**src/rtl/param_stack.sv**
```systemverilog
// param_stack: parameterised LIFO stack with registered pop data, combinational
// top-of-stack peek, occupancy count and sticky overflow/underflow flags.
// Ports:
//   clk, rst        - sole clock, synchronous active-high reset
//   clear           - synchronous flush (count and flags to zero, dout held)
//   push, pop, din  - stack operations; both together replace the top entry
//   dout,dout_valid - registered popped data and its one-cycle strobe
//   top             - combinational peek of the current top entry (0 when empty)
//   count           - occupancy 0..DEPTH
//   empty, full     - combinational decodes of count
//   overflow        - sticky: a push was rejected
//   underflow       - sticky: a pop was rejected
module param_stack #(
  parameter  int unsigned WIDTH = 8,
  parameter  int unsigned DEPTH = 64,
  localparam int unsigned CNT_W = $clog2(DEPTH) + 1
) (
  input  logic             clk,
  input  logic             rst,
  input  logic             clear,
  input  logic             push,
  input  logic             pop,
  input  logic [WIDTH-1:0] din,
  output logic [WIDTH-1:0] dout,
  output logic             dout_valid,
  output logic [WIDTH-1:0] top,
  output logic [CNT_W-1:0] count,
  output logic             empty,
  output logic             full,
  output logic             overflow,
  output logic             underflow
);

  localparam int unsigned AW = $clog2(DEPTH);

  logic [WIDTH-1:0] mem_q [DEPTH];
  logic [CNT_W-1:0] count_q, count_d;
  logic [WIDTH-1:0] dout_q, dout_d;
  logic             dout_valid_q, dout_valid_d;
  logic             overflow_q, overflow_d;
  logic             underflow_q, underflow_d;

  logic             we_c;
  logic [AW-1:0]    waddr_c;
  logic [AW-1:0]    top_idx_c;
  logic             empty_c;
  logic             full_c;

  assign empty_c   = (count_q == '0);
  assign full_c    = (count_q == CNT_W'(DEPTH));
  // Index of the top entry; only meaningful while not empty.
  assign top_idx_c = AW'(count_q - CNT_W'(1));

  // Next-state decode of one operation per edge; rst is applied in the register block.
  always_comb begin
    count_d      = count_q;
    dout_d       = dout_q;
    dout_valid_d = 1'b0;
    overflow_d   = overflow_q;
    underflow_d  = underflow_q;
    we_c         = 1'b0;
    waddr_c      = '0;

    if (clear) begin
      count_d     = '0;
      overflow_d  = 1'b0;
      underflow_d = 1'b0;
    end else begin
      unique case ({push, pop})
        2'b10: begin
          if (full_c) begin
            overflow_d = 1'b1;
          end else begin
            we_c    = 1'b1;
            waddr_c = AW'(count_q);
            count_d = count_q + CNT_W'(1);
          end
        end
        2'b01: begin
          if (empty_c) begin
            underflow_d = 1'b1;
          end else begin
            dout_d       = mem_q[top_idx_c];
            dout_valid_d = 1'b1;
            count_d      = count_q - CNT_W'(1);
          end
        end
        2'b11: begin
          // Replace the top entry, or bypass din straight to dout when empty.
          dout_valid_d = 1'b1;
          if (empty_c) begin
            dout_d = din;
          end else begin
            dout_d  = mem_q[top_idx_c];
            we_c    = 1'b1;
            waddr_c = top_idx_c;
          end
        end
        default: begin
        end
      endcase
    end
  end

  // Control and output registers.
  always_ff @(posedge clk) begin
    if (rst) begin
      count_q      <= '0;
      dout_q       <= '0;
      dout_valid_q <= 1'b0;
      overflow_q   <= 1'b0;
      underflow_q  <= 1'b0;
    end else begin
      count_q      <= count_d;
      dout_q       <= dout_d;
      dout_valid_q <= dout_valid_d;
      overflow_q   <= overflow_d;
      underflow_q  <= underflow_d;
    end
  end

  // Storage array is not reset; stale entries are hidden because top reads zero while empty.
  always_ff @(posedge clk) begin
    if (!rst && we_c) begin
      mem_q[waddr_c] <= din;
    end
  end

  assign dout       = dout_q;
  assign dout_valid = dout_valid_q;
  assign count      = count_q;
  assign empty      = empty_c;
  assign full       = full_c;
  assign overflow   = overflow_q;
  assign underflow  = underflow_q;
  assign top        = empty_c ? '0 : mem_q[top_idx_c];

endmodule

```
**config.mk**
```make
export PLATFORM = ihp-sg13g2
export DESIGN_NAME = param_stack
export DESIGN_NICKNAME = d
export VERILOG_FILES = /design/src/rtl/param_stack.sv
export SDC_FILE = /design/constraint.sdc
export NUM_CORES = 1
export LEC_CHECK = 0
export ABC_AREA = 1
export BUFFER_PORTS_ARGS = -buffer_cell sg13g2_buf_1
export CAP_MARGIN = 30
export CELL_PAD_IN_SITES_DETAIL_PLACEMENT = 1
export CELL_PAD_IN_SITES_GLOBAL_PLACEMENT = 1
export CORE_ASPECT_RATIO = 1.5
export CORE_MARGIN = 20
export CORE_UTILIZATION = 54
export CTS_CLUSTER_SIZE = 8
export DETAILED_ROUTE_END_ITERATION = 6
export PLACE_DENSITY = 0.92
export RECOVER_POWER = 100
export SLEW_MARGIN = 25
export SYNTH_ARGS = -nofsm -noshare
export SYNTH_HDL_FRONTEND = slang
export SYNTH_SLANG_ARGS = --single-unit
```
**constraint.sdc**
```tcl
create_clock -name clk -period 4.25 [get_ports clk]
set_input_delay 0.85 -clock clk [delete_from_list [all_inputs] [get_ports clk]]
set_output_delay 0.85 -clock clk [all_outputs]
set_load 0.01 [all_outputs]
```
**ihp-sg13g2_excerpts/config.mk**
```make
# Excerpt of ihp-sg13g2/config.mk
# The design's config.mk overrides what is set with ?=.
export DONT_USE_CELLS += \
sg13g2_lgcp_1 \
sg13g2_sighold \
sg13g2_slgcp_1 \
sg13g2_dfrbp_2
export CORE_MARGIN ?= 17.5
export PLACE_DENSITY ?= 0.65
export MIN_ROUTING_LAYER    ?= Metal2
export MAX_ROUTING_LAYER    ?= Metal5
```
**ihp-sg13g2_excerpts/tech.lef**
```lef
# Excerpt of ihp-sg13g2/lef/sg13g2_tech.lef
LAYER Metal2
  TYPE ROUTING ;
  DIRECTION VERTICAL ;
  PITCH 0.48 ;
  WIDTH 0.20 ;
END Metal2
LAYER Metal3
  TYPE ROUTING ;
  DIRECTION HORIZONTAL ;
  PITCH 0.42 ;
  WIDTH 0.20 ;
END Metal3
LAYER Metal4
  TYPE ROUTING ;
  DIRECTION VERTICAL ;
  PITCH 0.48 ;
  WIDTH 0.20 ;
END Metal4
LAYER Metal5
  TYPE ROUTING ;
  DIRECTION HORIZONTAL ;
  PITCH 0.42 ;
  WIDTH 0.20 ;
END Metal5
# Excerpt of ihp-sg13g2/lef/sg13g2_stdcell.lef
SITE CoreSite
  CLASS CORE ;
  SIZE 0.48 BY 3.78 ;
END CoreSite
```
**ihp-sg13g2_excerpts/setRC.tcl**
```tcl
# Excerpt of ihp-sg13g2/setRC.tcl
# kohm/um and pF/um, for estimates until the routed wires are extracted.
set_layer_rc -layer Metal2 -resistance 2.53519E-03 -capacitance 1.69121E-04
set_layer_rc -layer Metal3 -resistance 1.54329E-03 -capacitance 1.82832E-04
set_layer_rc -layer Metal4 -resistance 6.31424E-04 -capacitance 1.66454E-04
set_layer_rc -layer Metal5 -resistance 6.84051E-04 -capacitance 8.57431E-05
set_wire_rc -signal -resistance 2.07259E-03 -capacitance 1.73072E-04
set_wire_rc -clock -resistance 2.48603E-03 -capacitance 1.44812E-04
```
**ihp-sg13g2_excerpts/cells.lib**
```liberty
/* Parts of the Liberty data used for synthesis and timing (excerpt, values as in the source).
   Cells: for some kinds of gate, the type with the most instances after synthesis. It also covers
   part of the worst setup path after layout. Delay tables are given for some arcs of that path, cut
   to the rows and columns near its slews and loads. Other cells, attributes and tables are omitted.
   */
/* ihp-sg13g2/lib/sg13g2_stdcell_typ_1p20V_25C.lib */
library (sg13g2_stdcell_typ_1p20V_25C) {
  delay_model : table_lookup;
  capacitive_load_unit (1,pf);
  leakage_power_unit : "1pW";
  time_unit : "1ns";
  voltage_unit : "1V";
  nom_temperature : 25;
  nom_voltage : 1.2;
  operating_conditions (sg13g2_stdcell_typ_1p20V_25C) {
    process : 1;
    temperature : 25;
    voltage : 1.2;
  }
  lu_table_template (TIMING_DELAY_7x7ds1) {
    variable_1 : input_net_transition;
    variable_2 : total_output_net_capacitance;
  }
  cell (sg13g2_a21oi_1) {
    area : 9.072;
    pin (Y) {
      direction : "output";
      function : "!((A1*A2)+B1)";
      timing () {
        related_pin : "A2";
        timing_sense : negative_unate;
        timing_type : combinational;
        cell_rise (TIMING_DELAY_7x7ds1) {
          index_1 ("0.0186, 0.0966, 0.174, 0.3294");
          index_2 ("0.001, 0.0234");
          values ( \
            "0.0549455, 0.186451", \
            "0.0831245, 0.219637", \
            "0.100136, 0.247476", \
            "0.12236, 0.296557" \
          );
        }
      }
    }
    pin (A1) {
      direction : "input";
      capacitance : 0.00301392;
    }
    pin (A2) {
      direction : "input";
      capacitance : 0.00304949;
    }
    pin (B1) {
      direction : "input";
      capacitance : 0.00287829;
    }
  }
  cell (sg13g2_buf_1) {
    area : 7.2576;
    cell_leakage_power : 110.317;
    pin (X) {
      direction : "output";
      function : "A";
      timing () {
        related_pin : "A";
        timing_sense : positive_unate;
        timing_type : combinational;
        cell_rise (TIMING_DELAY_7x7ds1) {
          index_1 ("0.0966, 0.174, 0.3294, 0.6408");
          index_2 ("0.001, 0.0234, 0.039, 0.0648");
          values ( \
            "0.0829743, 0.149228, 0.192875, 0.26469", \
            "0.103788, 0.170779, 0.214343, 0.286279", \
            "0.132908, 0.202704, 0.246186, 0.317797", \
            "0.172056, 0.249008, 0.292117, 0.363637" \
          );
        }
      }
    }
    pin (A) {
      direction : "input";
      capacitance : 0.00226339;
    }
  }
  cell (sg13g2_dfrbpq_1) {
    area : 48.9888;
    cell_leakage_power : 510.516;
    pin (Q) {
      direction : "output";
      function : "IQ";
      timing () {
        related_pin : "CLK";
        timing_sense : non_unate;
        timing_type : rising_edge;
        cell_fall (TIMING_DELAY_7x7ds1) {
          index_1 ("0.0186, 0.0966");
          index_2 ("0.001, 0.0234");
          values ( \
            "0.154285, 0.209118", \
            "0.191894, 0.246853" \
          );
        }
      }
    }
    pin (CLK) {
      direction : "input";
      capacitance : 0.00276968;
    }
    pin (D) {
      direction : "input";
      capacitance : 0.00141962;
    }
    pin (RESET_B) {
      direction : "input";
      capacitance : 0.00508666;
    }
    ff (IQ,IQN) {
      clear : "RESET_B'";
      clocked_on : "CLK";
      next_state : "D";
    }
  }
  cell (sg13g2_nand2_1) {
    area : 7.2576;
    cell_leakage_power : 81.2456;
    pin (Y) {
      direction : "output";
      function : "!(A*B)";
      timing () {
        related_pin : "A";
        timing_sense : negative_unate;
        timing_type : combinational;
        cell_fall (TIMING_DELAY_7x7ds1) {
          index_1 ("0.174, 0.3294");
          index_2 ("0.039, 0.0648");
          values ( \
            "0.27019, 0.377409", \
            "0.338092, 0.455491" \
          );
        }
      }
    }
    pin (A) {
      direction : "input";
      capacitance : 0.00288593;
    }
    pin (B) {
      direction : "input";
      capacitance : 0.00297812;
    }
  }
  cell (sg13g2_xnor2_1) {
    area : 14.5152;
    pin (Y) {
      direction : "output";
      function : "!(A^B)";
      timing () {
        related_pin : "B";
        timing_sense : non_unate;
        timing_type : combinational;
        cell_rise (TIMING_DELAY_7x7ds1) {
          index_1 ("0.0966, 0.174, 0.3294");
          index_2 ("0.001, 0.0234");
          values ( \
            "0.0754391, 0.216223", \
            "0.0931871, 0.250497", \
            "0.117208, 0.310498" \
          );
        }
      }
    }
    pin (A) {
      direction : "input";
      capacitance : 0.00562179;
    }
    pin (B) {
      direction : "input";
      capacitance : 0.00508831;
    }
  }
}
```
# [Use of the excerpt's cells after synthesis]
[synth_cell_usage] cell_type="nand2_1" n=1654 area_um2=12004.1
[synth_cell_usage] cell_type="dfrbpq_1" n=530 area_um2=25964.1
[synth_cell_usage] cell_type="buf_1" n=160 area_um2=1161.2
[synth_cell_usage] cell_type="a21oi_1" n=141 area_um2=1279.2
[synth_cell_usage] cell_type="xnor2_1" n=7 area_um2=101.6
[synth_cell_usage] cell_type="other types (24)" n=1277 area_um2=14242.8
[synth_cell_usage] cell_type="all cells" n=3769 area_um2=54752.9

# [Slew, load and delay along the final worst setup path]
# Loads are pin plus wire capacitance. Wire resistance can move a delay away from a plain table lookup.
[layout_launch] kind="register to output" launch_clock_arrival_ns=0.3227
[layout_path_arcs] cell_type="dfrbpq_1" arc="CLK->Q" edge_in_out="rise->fall" input_wire_delay_ns=0.0000 input_slew_ns=0.0246 fanout=3 load_pF=0.0121 arc_delay_ns=0.1842
[layout_path_arcs] cell_type="buf_1" arc="A->X" edge_in_out="fall->fall" input_wire_delay_ns=0.0002 input_slew_ns=0.0454 fanout=8 load_pF=0.0556 arc_delay_ns=0.1902
[layout_path_arcs] cell_type="nor2_1" arc="A->Y" edge_in_out="fall->rise" input_wire_delay_ns=0.0011 input_slew_ns=0.1760 fanout=5 load_pF=0.0255 arc_delay_ns=0.2438
[layout_path_arcs] cell_type="buf_1" arc="A->X" edge_in_out="rise->rise" input_wire_delay_ns=0.0004 input_slew_ns=0.2275 fanout=8 load_pF=0.0524 arc_delay_ns=0.2618
[layout_path_arcs] cell_type="nand2_1" arc="A->Y" edge_in_out="rise->fall" input_wire_delay_ns=0.0008 input_slew_ns=0.2186 fanout=8 load_pF=0.0443 arc_delay_ns=0.3118
[layout_path_arcs] cell_type="xnor2_1" arc="B->Y" edge_in_out="fall->rise" input_wire_delay_ns=0.0008 input_slew_ns=0.2745 fanout=3 load_pF=0.0096 arc_delay_ns=0.1785
[layout_path_arcs] cell_type="buf_1" arc="A->X" edge_in_out="rise->rise" input_wire_delay_ns=0.0001 input_slew_ns=0.1423 fanout=7 load_pF=0.0429 arc_delay_ns=0.2154
[layout_path_arcs] cell_type="buf_1" arc="A->X" edge_in_out="rise->rise" input_wire_delay_ns=0.0015 input_slew_ns=0.1799 fanout=8 load_pF=0.0557 arc_delay_ns=0.2608
[layout_path_arcs] cell_type="nand3_1" arc="C->Y" edge_in_out="rise->fall" input_wire_delay_ns=0.0025 input_slew_ns=0.2314 fanout=1 load_pF=0.0144 arc_delay_ns=0.2035
[layout_path_arcs] cell_type="nand3_1" arc="A->Y" edge_in_out="fall->rise" input_wire_delay_ns=0.0003 input_slew_ns=0.1535 fanout=1 load_pF=0.0089 arc_delay_ns=0.0931
[layout_path_arcs] cell_type="nand3_1" arc="B->Y" edge_in_out="rise->fall" input_wire_delay_ns=0.0001 input_slew_ns=0.0850 fanout=2 load_pF=0.0164 arc_delay_ns=0.1734
[layout_path_arcs] cell_type="a21oi_1" arc="A2->Y" edge_in_out="fall->rise" input_wire_delay_ns=0.0003 input_slew_ns=0.1719 fanout=1 load_pF=0.0185 arc_delay_ns=0.2146
[layout_path_arcs] cell_type="buf_1" arc="A->X" edge_in_out="rise->rise" input_wire_delay_ns=0.0006 input_slew_ns=0.1868 fanout=1 load_pF=0.0136 arc_delay_ns=0.1440
[layout_path_end] arrival_time_ns=3.0067 t_required_ns=3.4000 slack_ns=0.3933

==> impl_metrics.yaml <==
outcome:
  status: "finished with violations"
  violations: "fanout limit"
setup_path:
  worst_setup_path_start_kind: "register"
  cp.required_ns: 3.40
  cp.arrival_ns: 3.01
  critPathKind: "reg2out"
  worst_setup_path_end_kind: "primary output"
  crit_fanout: 8
sta:
  setup_tns_ns: 0
  tightest_slew_ns: 0.787
  min_period_ns: 3.86
  setup_violations: 0
  slew_headroom_pct: 68.6
  finClkSkew_ns: 0.0104
  grt_setup_unrepaired: "false"
  slew_violations: 0
  drv_fanout: 1
  finalHoldViolCount: 0
  period_share_pct: 90.7
  clock.fmax_mhz: 259
final_layout:
  drive_above_1_share_pct: 2.48
  syn_to_final_growth_pct: 10.3
  n_fill_cell: 7200
  diodes: 0
  final_core_util_pct: 60.3
  finalNetCount: 4471
  final_cell_count_no_fill: 4470
worst_hold_path:
  hp-class: "reg2reg"
detailed_routing:
  drc_errors: 0
  num_vias: 28000
  drt_pre_antenna_iters: 5
  antenna_left: 0
  via_per_inst: 6.26
  dr.first_iter.drc_count: 2275
  drt_wl_total_mm: 144
  routedWlPerCell_microns: 32.2
clocking:
  h-tree-depth: 4
  cts.repair.resized: 0
  clock_path_buffers: 3
  cts_root_buf: "buf_16"
  clk_pin_slew_ns: 0.02
  post-cts-setup-buffer-count: 0
  cts_tree: "built"
  ctsHoldBuffers: 0
  cts_made_buffers: 84
  clk_latency_ns: 0.33
  clock_sink_count: 530
die:
  initial_utilization_pct: 54.7
  ios: 41
  coreArea_sq_um: 100000
  n_tap_cell: 0
  die_area_sq_um: 129000
  die_h_microns: 430
  die_w_microns: 300
  num_rows: 102
yosys:
  ys_seq_area_share_pct: 47.4
  yosys.area.top_type: "dfrbpq_1"
  syn_inst: 3769
  synth_common_cells: "nand2_1 (1654), nand3_1 (678), dfrbpq_1 (530)"
  synth-seq-cells: 530
  synth_area_leaders: "dfrbpq_1 (47%), nand2_1 (22%), nand3_1 (11%)"
  netlist_area_sq_um: 54800
  ys_warn_count: 1
  ys.flop_type: "dfrbpq_1"
  synth_top_area_share_pct: 47.4
  yosysUniqueCellTypes: 29
  synth.most_common_cell: "nand2_1"
  syn_avg_cell_area_sq_um: 14.5
global_route:
  grt_pass1_vias: 27500
  antenna_found_initial: 0
  grtUsageTotal_pct: 14.5
  grt_pass1_wl_mm: 215
  grt_max_degree: 17
  grt_overflow_total: 0
power_and_ir_drop:
  p_per_area_nw_per_um2: 211
  ir_drop_v: 0.00738
  total_power_mw: 12.7
  leakagePower_nw: 2220
placed_design:
  dpl.hpwl_mm: 103
  place.gp.congestion: 0.494
  dp_cells: 4372
  io_buffers: 40
flow_run:
  max_cap_violations: 0
-- power by group --
| part | total [mW] | switching, mW | internal, mW |
|---|---|---|---|
| Combinational | 0.787 | 0.600 | 0.187 |
| Sequential | 6.93 | 0.0407 | 6.89 |
| Clock | 5.02 | 1.67 | 3.35 |
| Total | 12.7 | 2.31 | 10.4 |
-- cell type report --
class	instances	area [sq um]	share of cell area, %
tie cells	530	3850	6.37
repair buffers	446	3260	5.39
multi-input cells	2807	22600	37.4
inverters	59	323	0.535
clock buffers	98	4450	7.36
flip-flops and latches	530	26000	43.0
-- per-stage QoR --
stage / setup slack [ns] / hold WS (ns) / area, sq um
CTS: 0.466 / 0.284 / 60500
global placement: 0.999 / 0.273 / 56000
finish: 0.393 / 0.284 / 60400
floorplan: 2.06 / 0.263 / 58600
global route: 0.135 / 0.291 / 60400
detailed placement: 0.894 / 0.276 / 56000
-- sequential cells by signal (all words and copies together) (netlist names) --
| signal | cells |
|---|---|
| count | 7 |
| dout | 8 |
| dout_valid | 1 |
| mem_q | 512 |
| overflow | 1 |
| underflow | 1 |
-- layer usage --
metal	GRT usage, %	wire length (microns)
Metal5	0.0827	346
Metal4	1.42	11600
Metal3	19.5	55200
Metal2	39.1	76700
-- cells by family (layout without fill, tap and decap cells) --
| group | count (synthesis) | in the layout | share of synthesized area, % |
|---|---|---|---|
| buf+inv | 431 | 603 | 11.2 |
| xor+xnor | 7 | 7 | 0.186 |
| compound gates | 210 | 210 | 3.56 |
| flops | 530 | 530 | 47.4 |
| other cells | 1 | 530 | 0.0133 |
| simple gates | 2590 | 2590 | 37.6 |
-- path summary, 6_finish.rpt --
| check | start | end | slack, ns | cells past startpoint |
|---|---|---|---|---|
| setup reg to reg | count[1] | mem_q[4][1] | 0.46 | 15 |
| setup / recovery | count[1] | top[1] | 0.39 | 12 |
| hold reg to reg | mem_q[40][5] | mem_q[40][5] | 0.28 | 2 |
| hold / removal | mem_q[40][5] | mem_q[40][5] | 0.28 | 2 |
-- worst max-delay path, cell delays in order (launching register included) --
cell and delay (ns):
dfrbpq_1 0.18, buf_1 0.19, nor2_1 0.24, buf_1 0.26, nand2_1 0.31, xnor2_1 0.18
buf_1 0.22, buf_1 0.26, nand3_1 0.20, nand3_1 0.09, nand3_1 0.17, a21oi_1 0.21
buf_1 0.14
-- cell usage in the layout (no fill, tap or decap), types with 8 or more instances in the layout --
cell type / instances
nand2_1: 1658
nand3_1: 678
dfrbpq_1: 530
tiehi: 530
buf_1: 436
a21oi_1: 142
nor2b_1: 136
buf_16: 98
inv_1: 58
o21ai_1: 55
nor2_1: 40
nand2b_1: 34
nand3b_1: 32
buf_2: 10
nor3_1: 8
No activity file was read; power rests on OpenSTA's default activity.
